## config.mk

```make
export PLATFORM = ihp-sg13g2
export DESIGN_NAME = sprite_motion_ctrl
export DESIGN_NICKNAME = d
export VERILOG_FILES = /design/src/rtl/sprite_motion_ctrl.sv
export SDC_FILE = /design/constraint.sdc
export NUM_CORES = 1
export LEC_CHECK = 0
export BUFFER_PORTS_ARGS = -buffer_cell sg13g2_buf_2
export CAP_MARGIN = 20
export CELL_PAD_IN_SITES_DETAIL_PLACEMENT = 1
export CELL_PAD_IN_SITES_GLOBAL_PLACEMENT = 1
export CORE_UTILIZATION = 42
export CTS_BUF_LIST = sg13g2_buf_16
export DETAILED_ROUTE_END_ITERATION = 8
export HOLD_SLACK_MARGIN = 0.05
export PLACE_DENSITY_LB_ADDON = 0.1
export SLEW_MARGIN = 10
export SYNTH_ARGS = -nofsm -noshare
export SYNTH_HDL_FRONTEND = slang
export SYNTH_SLANG_ARGS = --single-unit
```

## constraint.sdc

```tcl
create_clock -name frame_clk -period 2.82 [get_ports frame_clk]
set_clock_uncertainty 0.05 [all_clocks]
set_input_delay 0.141 -clock frame_clk [delete_from_list [all_inputs] [get_ports frame_clk]]
set_output_delay 0.141 -clock frame_clk [all_outputs]
set_load 0.03 [all_outputs]
```

## src/rtl/sprite_motion_ctrl.sv

```systemverilog
// Keyboard-driven motion controller for a single sprite, updated once per frame_clk (vsync).
// Each axis carries a signed velocity with acceleration, friction and saturation. SPACE
// toggles pause, and edge_mode chooses what happens at the playfield limits.
//
// Ports:
//   frame_clk  in   frame-rate clock; all state changes on posedge
//   Reset      in   synchronous, active-high
//   keycode    in   8-bit HID keycode (W=1A up, S=16 down, A=04 left, D=07 right, SPACE=2C)
//   edge_mode  in   0 bounce, 1 wrap, 2 clamp, 3 bounce
//   PosX/PosY  out  sprite centre, unsigned 10-bit
//   Size       out  constant sprite half-width
//   VelX/VelY  out  registered signed velocity
//   edge_hit   out  one-frame pulse after any X or Y limit event
//   state      out  FSM state: 0 idle, 1 move, 2 pause
module sprite_motion_ctrl #(
  parameter int unsigned X_CENTER  = 320,
  parameter int unsigned Y_CENTER  = 240,
  parameter int unsigned X_MIN     = 0,
  parameter int unsigned X_MAX     = 639,
  parameter int unsigned Y_MIN     = 0,
  parameter int unsigned Y_MAX     = 479,
  parameter int unsigned SIZE      = 16,
  parameter int unsigned VEL_W     = 6,
  parameter int unsigned MAX_SPEED = 4,
  parameter int unsigned ACCEL     = 1,
  parameter int unsigned FRICTION  = 1
) (
  input  logic                    frame_clk,
  input  logic                    Reset,
  input  logic [7:0]              keycode,
  input  logic [1:0]              edge_mode,
  output logic [9:0]              PosX,
  output logic [9:0]              PosY,
  output logic [9:0]              Size,
  output logic signed [VEL_W-1:0] VelX,
  output logic signed [VEL_W-1:0] VelY,
  output logic                    edge_hit,
  output logic [1:0]              state
);

  typedef enum logic [1:0] {
    StIdle  = 2'd0,
    StMove  = 2'd1,
    StPause = 2'd2
  } state_e;

  typedef struct packed {
    logic             hit;
    logic [9:0]       pos;
    logic [VEL_W-1:0] vel;
  } axis_t;

  // All position arithmetic is done in 12-bit signed so n - SIZE can go below zero.
  localparam logic signed [11:0] SizeS  = 12'(SIZE);
  localparam logic signed [11:0] XMinS  = 12'(X_MIN);
  localparam logic signed [11:0] XMaxS  = 12'(X_MAX);
  localparam logic signed [11:0] YMinS  = 12'(Y_MIN);
  localparam logic signed [11:0] YMaxS  = 12'(Y_MAX);
  localparam logic signed [11:0] MaxSpd = 12'(MAX_SPEED);
  localparam logic signed [11:0] AccS   = 12'(ACCEL);
  localparam logic signed [11:0] FricS  = 12'(FRICTION);

  localparam logic [7:0] KeyUp    = 8'h1A;
  localparam logic [7:0] KeyDown  = 8'h16;
  localparam logic [7:0] KeyLeft  = 8'h04;
  localparam logic [7:0] KeyRight = 8'h07;
  localparam logic [7:0] KeySpace = 8'h2C;

  function automatic logic signed [11:0] sext_vel(input logic [VEL_W-1:0] v);
    return {{(12 - VEL_W){v[VEL_W-1]}}, v};
  endfunction

  // One axis of velocity: accelerate toward a held key (through zero, saturating),
  // otherwise decay toward zero by FRICTION.
  function automatic logic [VEL_W-1:0] vel_step(input logic [VEL_W-1:0] v,
                                                input logic inc, input logic dec);
    logic signed [11:0] acc;
    acc = sext_vel(v);
    if (inc) begin
      acc = acc + AccS;
      if (acc > MaxSpd) acc = MaxSpd;
    end else if (dec) begin
      acc = acc - AccS;
      if (acc < -MaxSpd) acc = -MaxSpd;
    end else if ((acc <= FricS) && (acc >= -FricS)) begin
      acc = '0;
    end else if (acc > 0) begin
      acc = acc - FricS;
    end else begin
      acc = acc + FricS;
    end
    return acc[VEL_W-1:0];
  endfunction

  // Advance one axis by its new velocity and resolve limit events. hi and lo are
  // mutually exclusive given MIN+SIZE < MAX-SIZE.
  function automatic axis_t axis_resolve(input logic [9:0] pos, input logic [VEL_W-1:0] v,
                                         input logic signed [11:0] lim_lo,
                                         input logic signed [11:0] lim_hi,
                                         input logic [1:0] mode);
    axis_t              res;
    logic signed [11:0] n;
    logic signed [11:0] lo_pos;
    logic signed [11:0] hi_pos;
    logic [VEL_W-1:0]   absv;
    logic               hi;
    logic               lo;
    n      = $signed({2'b00, pos}) + sext_vel(v);
    lo_pos = lim_lo + SizeS;
    hi_pos = lim_hi - SizeS;
    hi     = (n + SizeS) >= lim_hi;
    lo     = (n - SizeS) <= lim_lo;
    absv   = v[VEL_W-1] ? (~v + 1'b1) : v;
    res.hit = hi | lo;
    res.pos = n[9:0];
    res.vel = v;
    if (hi) begin
      case (mode)
        2'd1:    res.pos = lo_pos[9:0];
        2'd2:    begin res.pos = hi_pos[9:0]; res.vel = '0; end
        default: begin res.pos = hi_pos[9:0]; res.vel = ~absv + 1'b1; end
      endcase
    end else if (lo) begin
      case (mode)
        2'd1:    res.pos = hi_pos[9:0];
        2'd2:    begin res.pos = lo_pos[9:0]; res.vel = '0; end
        default: begin res.pos = lo_pos[9:0]; res.vel = absv; end
      endcase
    end
    return res;
  endfunction

  state_e           r_state;
  state_e           w_state_next;
  logic [9:0]       r_pos_x;
  logic [9:0]       r_pos_y;
  logic [VEL_W-1:0] r_vel_x;
  logic [VEL_W-1:0] r_vel_y;
  logic             r_edge_hit;
  logic             r_space_prev;

  logic [9:0]       w_pos_x_next;
  logic [9:0]       w_pos_y_next;
  logic [VEL_W-1:0] w_vel_x_next;
  logic [VEL_W-1:0] w_vel_y_next;
  logic             w_edge_hit_next;

  logic             w_up;
  logic             w_down;
  logic             w_left;
  logic             w_right;
  logic             w_dir;
  logic             w_space;
  logic             w_space_edge;
  logic             w_run;
  logic [VEL_W-1:0] w_vx_step;
  logic [VEL_W-1:0] w_vy_step;
  axis_t            w_ax;
  axis_t            w_ay;

  assign w_up         = (keycode == KeyUp);
  assign w_down       = (keycode == KeyDown);
  assign w_left       = (keycode == KeyLeft);
  assign w_right      = (keycode == KeyRight);
  assign w_dir        = w_up | w_down | w_left | w_right;
  assign w_space      = (keycode == KeySpace);
  assign w_space_edge = w_space & ~r_space_prev;

  assign w_vx_step = vel_step(r_vel_x, w_right, w_left);
  assign w_vy_step = vel_step(r_vel_y, w_down, w_up);
  assign w_ax      = axis_resolve(r_pos_x, w_vx_step, XMinS, XMaxS, edge_mode);
  assign w_ay      = axis_resolve(r_pos_y, w_vy_step, YMinS, YMaxS, edge_mode);

  // A fresh SPACE press suppresses motion for the frame it arrives in.
  assign w_run = (r_state != StPause) && !w_space_edge;

  always_comb begin
    w_state_next    = r_state;
    w_pos_x_next    = r_pos_x;
    w_pos_y_next    = r_pos_y;
    w_vel_x_next    = r_vel_x;
    w_vel_y_next    = r_vel_y;
    w_edge_hit_next = 1'b0;

    case (r_state)
      StIdle: begin
        if (w_space_edge)  w_state_next = StPause;
        else if (w_dir)    w_state_next = StMove;
      end
      StMove: begin
        if (w_space_edge) begin
          w_state_next = StPause;
        end else if ((w_vx_step == '0) && (w_vy_step == '0) && !w_dir) begin
          w_state_next = StIdle;
        end
      end
      StPause: begin
        if (w_space_edge) begin
          w_state_next = ((r_vel_x | r_vel_y) != '0) ? StMove : StIdle;
        end
      end
      default: w_state_next = StIdle;
    endcase

    if (w_run) begin
      w_pos_x_next    = w_ax.pos;
      w_vel_x_next    = w_ax.vel;
      w_pos_y_next    = w_ay.pos;
      w_vel_y_next    = w_ay.vel;
      w_edge_hit_next = w_ax.hit | w_ay.hit;
    end
  end

  always_ff @(posedge frame_clk) begin
    // Tracked through reset so a key held across reset does not look like a new press.
    r_space_prev <= w_space;
    if (Reset) begin
      r_state    <= StIdle;
      r_pos_x    <= 10'(X_CENTER);
      r_pos_y    <= 10'(Y_CENTER);
      r_vel_x    <= '0;
      r_vel_y    <= '0;
      r_edge_hit <= 1'b0;
    end else begin
      r_state    <= w_state_next;
      r_pos_x    <= w_pos_x_next;
      r_pos_y    <= w_pos_y_next;
      r_vel_x    <= w_vel_x_next;
      r_vel_y    <= w_vel_y_next;
      r_edge_hit <= w_edge_hit_next;
    end
  end

  assign PosX     = r_pos_x;
  assign PosY     = r_pos_y;
  assign Size     = 10'(SIZE);
  assign VelX     = r_vel_x;
  assign VelY     = r_vel_y;
  assign edge_hit = r_edge_hit;
  assign state    = r_state;

endmodule

```

==> impl_metrics.yaml <==
status:
  run_status: "finished, violations left"
  violations: "negative setup slack"
final_layout:
  drive_above_1_share_pct: 13.7
  design.final.nets: 1115
  antennaDiodeCount: 0
  syn2layout_area_growth_pct: 23.8
  postLayoutCoreUtil_pct: 54.0
  layoutNonFillerInstCount: 1106
  design_area_um2: 12100
clock_tree:
  clk_root_buffer_cell: "sg13g2_buf_16"
  cts_max_path_buffers: 2
  numCtsBuffers: 9
  quantity_of_hold_fixing_buffers_added_after_cts: 0
  h-tree-depth: 3
  clkSlewWorstSetupHoldPaths_ns: 0.02
  tritoncts: "built"
  insertion_delay_ns: 0.16
  cts.sink_count: 35
routing:
  drt_iter0_drc: 652
  wire_per_inst_um: 27.1
  vias_per_cell: 6.56
  final_antenna_net_count: 0
  drt-metal2-wl_mm: 15.6
  metal4_length_mm: 1.41
  vias: 7251
  route.detailed.drc: 0
  wl_metal3_mm: 12.9
  route.final.wire_length_mm: 30.0
  drt_first_pass_iters: 5
floorplanning:
  start_util_pct: 43.6
  die_h_um: 187
  taps: 0
  design.portCount: 57
  chipWidth_um: 187
  floorplan.rows: 39
  placeableCoreArea_um2: 22400
  die_area_um2: 35100
placed_design:
  place_inst: 1029
  post_dp_cell_area_um2: 10900
  dpl_worst_slack_ns: -0.181
  place.port_buffers: 45
  dp.final_hpwl_mm: 23.5
  gp_congestion: 0.508
worst_setup_path:
  r2r-end: "PosX[0]"
  reg2reg_setup_slack_ns: -0.02
  worst_r2r_path_depth: 19
  worstPathBufferInverterCount: 5
  worst_path_largest_cell_delay_ns: 0.22
  most_prevalent_standard_cell_on_the_critical_path: "sg13g2_o21ai_1"
  critical_path.max_fanout: 6
  required_ns: 2.81
  cp.depth: 19
  critical_path_launch_point_type: "flip-flop"
  worstPathCellList: "or4_1 > o21ai_1 > buf_2 > o21ai_1 > a21o_1 > a221oi_1 > buf_8 > nand3_1 > a21o_1 > nand2_2 > buf_2 > nand2_2 > o21ai_1 > a221oi_1 > buf_2 > o21ai_1 > buf_2 > o21ai_1 > a21oi_1"
  critPathKind: "flip-flop to flip-flop"
  critical_path.endpoint_type: "flip-flop"
  critical_path.slowest_cell: "sg13g2_or4_1"
  path_delay_family: "compound AO/OA/AOI/OAI gates"
  worstPathArrival_ns: 2.82
  r2r-start: "VelX[1]"
logic_synthesis:
  syn_avg_cell_area_um2: 11.2
  synthTopCellsByArea: "sg13g2_dfrbpq_1 (18%), sg13g2_o21ai_1 (9.6%), sg13g2_a21oi_1 (7.9%), sg13g2_nor2_1 (6.9%), sg13g2_buf_1 (5.8%)"
  synth_commonest_cells: "sg13g2_o21ai_1 (103), sg13g2_nor2_1 (93), sg13g2_a21oi_1 (85)"
  synth_top_area_share_pct: 17.6
  synth.ff_latch_count: 35
  synthesis.instances: 869
  synth.yosys.seq_area_share_pct: 17.6
  synth_ff_type: "sg13g2_dfrbpq_1"
  syn_area_um2: 9750
  post-synth-top-count-cell: "sg13g2_o21ai_1"
  synth_warnings: 1
  synthDistinctLibCells: 38
  post-synth-top-area-cell: "sg13g2_dfrbpq_1"
worst_hold_path:
  min-delay-path-class: "primary input to flip-flop"
  worstHoldPathCells: 2
  worstHoldEndpoint: "PosY[8]"
  hold_path.startpoint: "Reset"
power:
  share_seq_of_total_power_pct: 18.4
  cellLeakagePower_nw: 574
  power.net_switching_mw: 2.41
  power.density_nw_per_um2: 433
  netSwitchingFraction_pct: 46.0
  combPwrFrac_pct: 69.0
  ir_worst_vdd_mv: 14.3
  fraction_of_power_consumed_by_the_clock_network_pct: 12.6
  post-layout-total-power_mw: 5.23
  p_int_mw: 2.82
sta:
  grt_setup_unrepaired: "yes"
  hold_violations: 0
  layout_setup_ws_ns: -0.0151
  max_fanout_violation_count: 0
  fin_hold_ws_ns: 0.148
  setup_viol_count_final: 1
  max_freq_mhz: 353
  drv_slew: 0
  worst-slew-pin-transition_ns: 0.498
  final.setup.tns_ns: -0.0151
  period_needed_ns: 2.84
  max_slew_margin_pct: 80.1
  min_period_over_period_pct: 101
grt:
  first_global_vias: 7100
  track_usage_pct: 10.7
  grt-ovfl-total: 0
  grt_first_pass_wirelength_mm: 45.7
  grt_antenna_before_repair: 0
  maximum_number_of_pins_on_one_net_before_global_route_repair: 9
run:
  number_of_maximum_capacitance_constraint_violations: 0
[flip-flops by register name (all words and copies together), names as in the netlist]
name	flops
r_space_prev	1
VelY	6
VelX	6
PosY	9
PosX	10
state	2
edge_hit	1
[power by group through the flow]
stage / clock network [mW] / logic, mW / registers [mW]
4_1_cts: 0.670 / 3.22 / 0.953
2_1_floorplan: 0 / 2.13 / 0.994
3_3_place_gp: 0 / 3.05 / 0.952
5_1_grt: 0.689 / 3.94 / 0.976
6_report: 0.659 / 3.61 / 0.960
3_5_place_dp: 0 / 3.16 / 0.957
[routing by layer]
| layer | share of wire [%] | GRT usage, % | up-vias |
|---|---|---|---|
| Metal2 | 52 | 26.9 | 3445 |
| Metal4 | 4.7 | 0.201 | 2 |
| Metal3 | 43 | 16.9 | 265 |
| Metal1 | - | - | 3539 |
| Metal5 | 0.083 | 0 | - |
[kinds of logic after synthesis]
family,Yosys count,share of synthesized area (%)
buffers and inverters,137,11.7
multiplexers,9,1.68
AO/OA/AOI/OAI,285,30.4
other,2,0.149
flip-flops,35,17.6
AND/OR/NAND/NOR,378,35.0
XOR/XNOR,23,3.43
[repair_timing]
| action | 4_1_cts | 5_1_grt |
|---|---|---|
| gates resized for setup | 5 | 64 |
| endpoints found under the setup margin | 17 | 31 |
| setup buffers | 8 | 56 |
| pin swaps | 8 | 62 |
[area by class of cell]
| cell class | instances | area [um2] |
|---|---|---|
| clock buffer | 9 | 408 |
| clock inverter | 5 | 27.2 |
| fill | 1790 | 10300 |
| inverter | 27 | 147 |
| multi-input combinational | 695 | 7010 |
| sequential | 35 | 1720 |
| tie | 46 | 334 |
| timing repair buffer | 289 | 2420 |
[cell usage in the layout (no fill, tap or decap), drive strengths merged, types with 33 or more instances in the layout]
cell type and instances:
a21o 33, nand2 80, a21oi 86, dfrbpq 35, o21ai 103, nor2 93, a221oi 38, tiehi 36
nor3 36, buf 298
[how the worst max path moves through the flow]
| stage | startpoint | to | slack, ns |
|---|---|---|---|
| final | VelX[1] | PosX[0] | -0.02 |
| after detailed placement | keycode[3] | PosX[1] | -0.18 |
| after floorplan | VelX[2] | PosX[9] | 0.08 |
| after CTS | VelY[2] | VelY[3] | 0.009 |
| after global placement | keycode[3] | PosX[1] | -0.07 |
| after global routing | VelX[1] | VelX[5] | -0.19 |
Note: power is estimated with default switching activity, not from simulation.
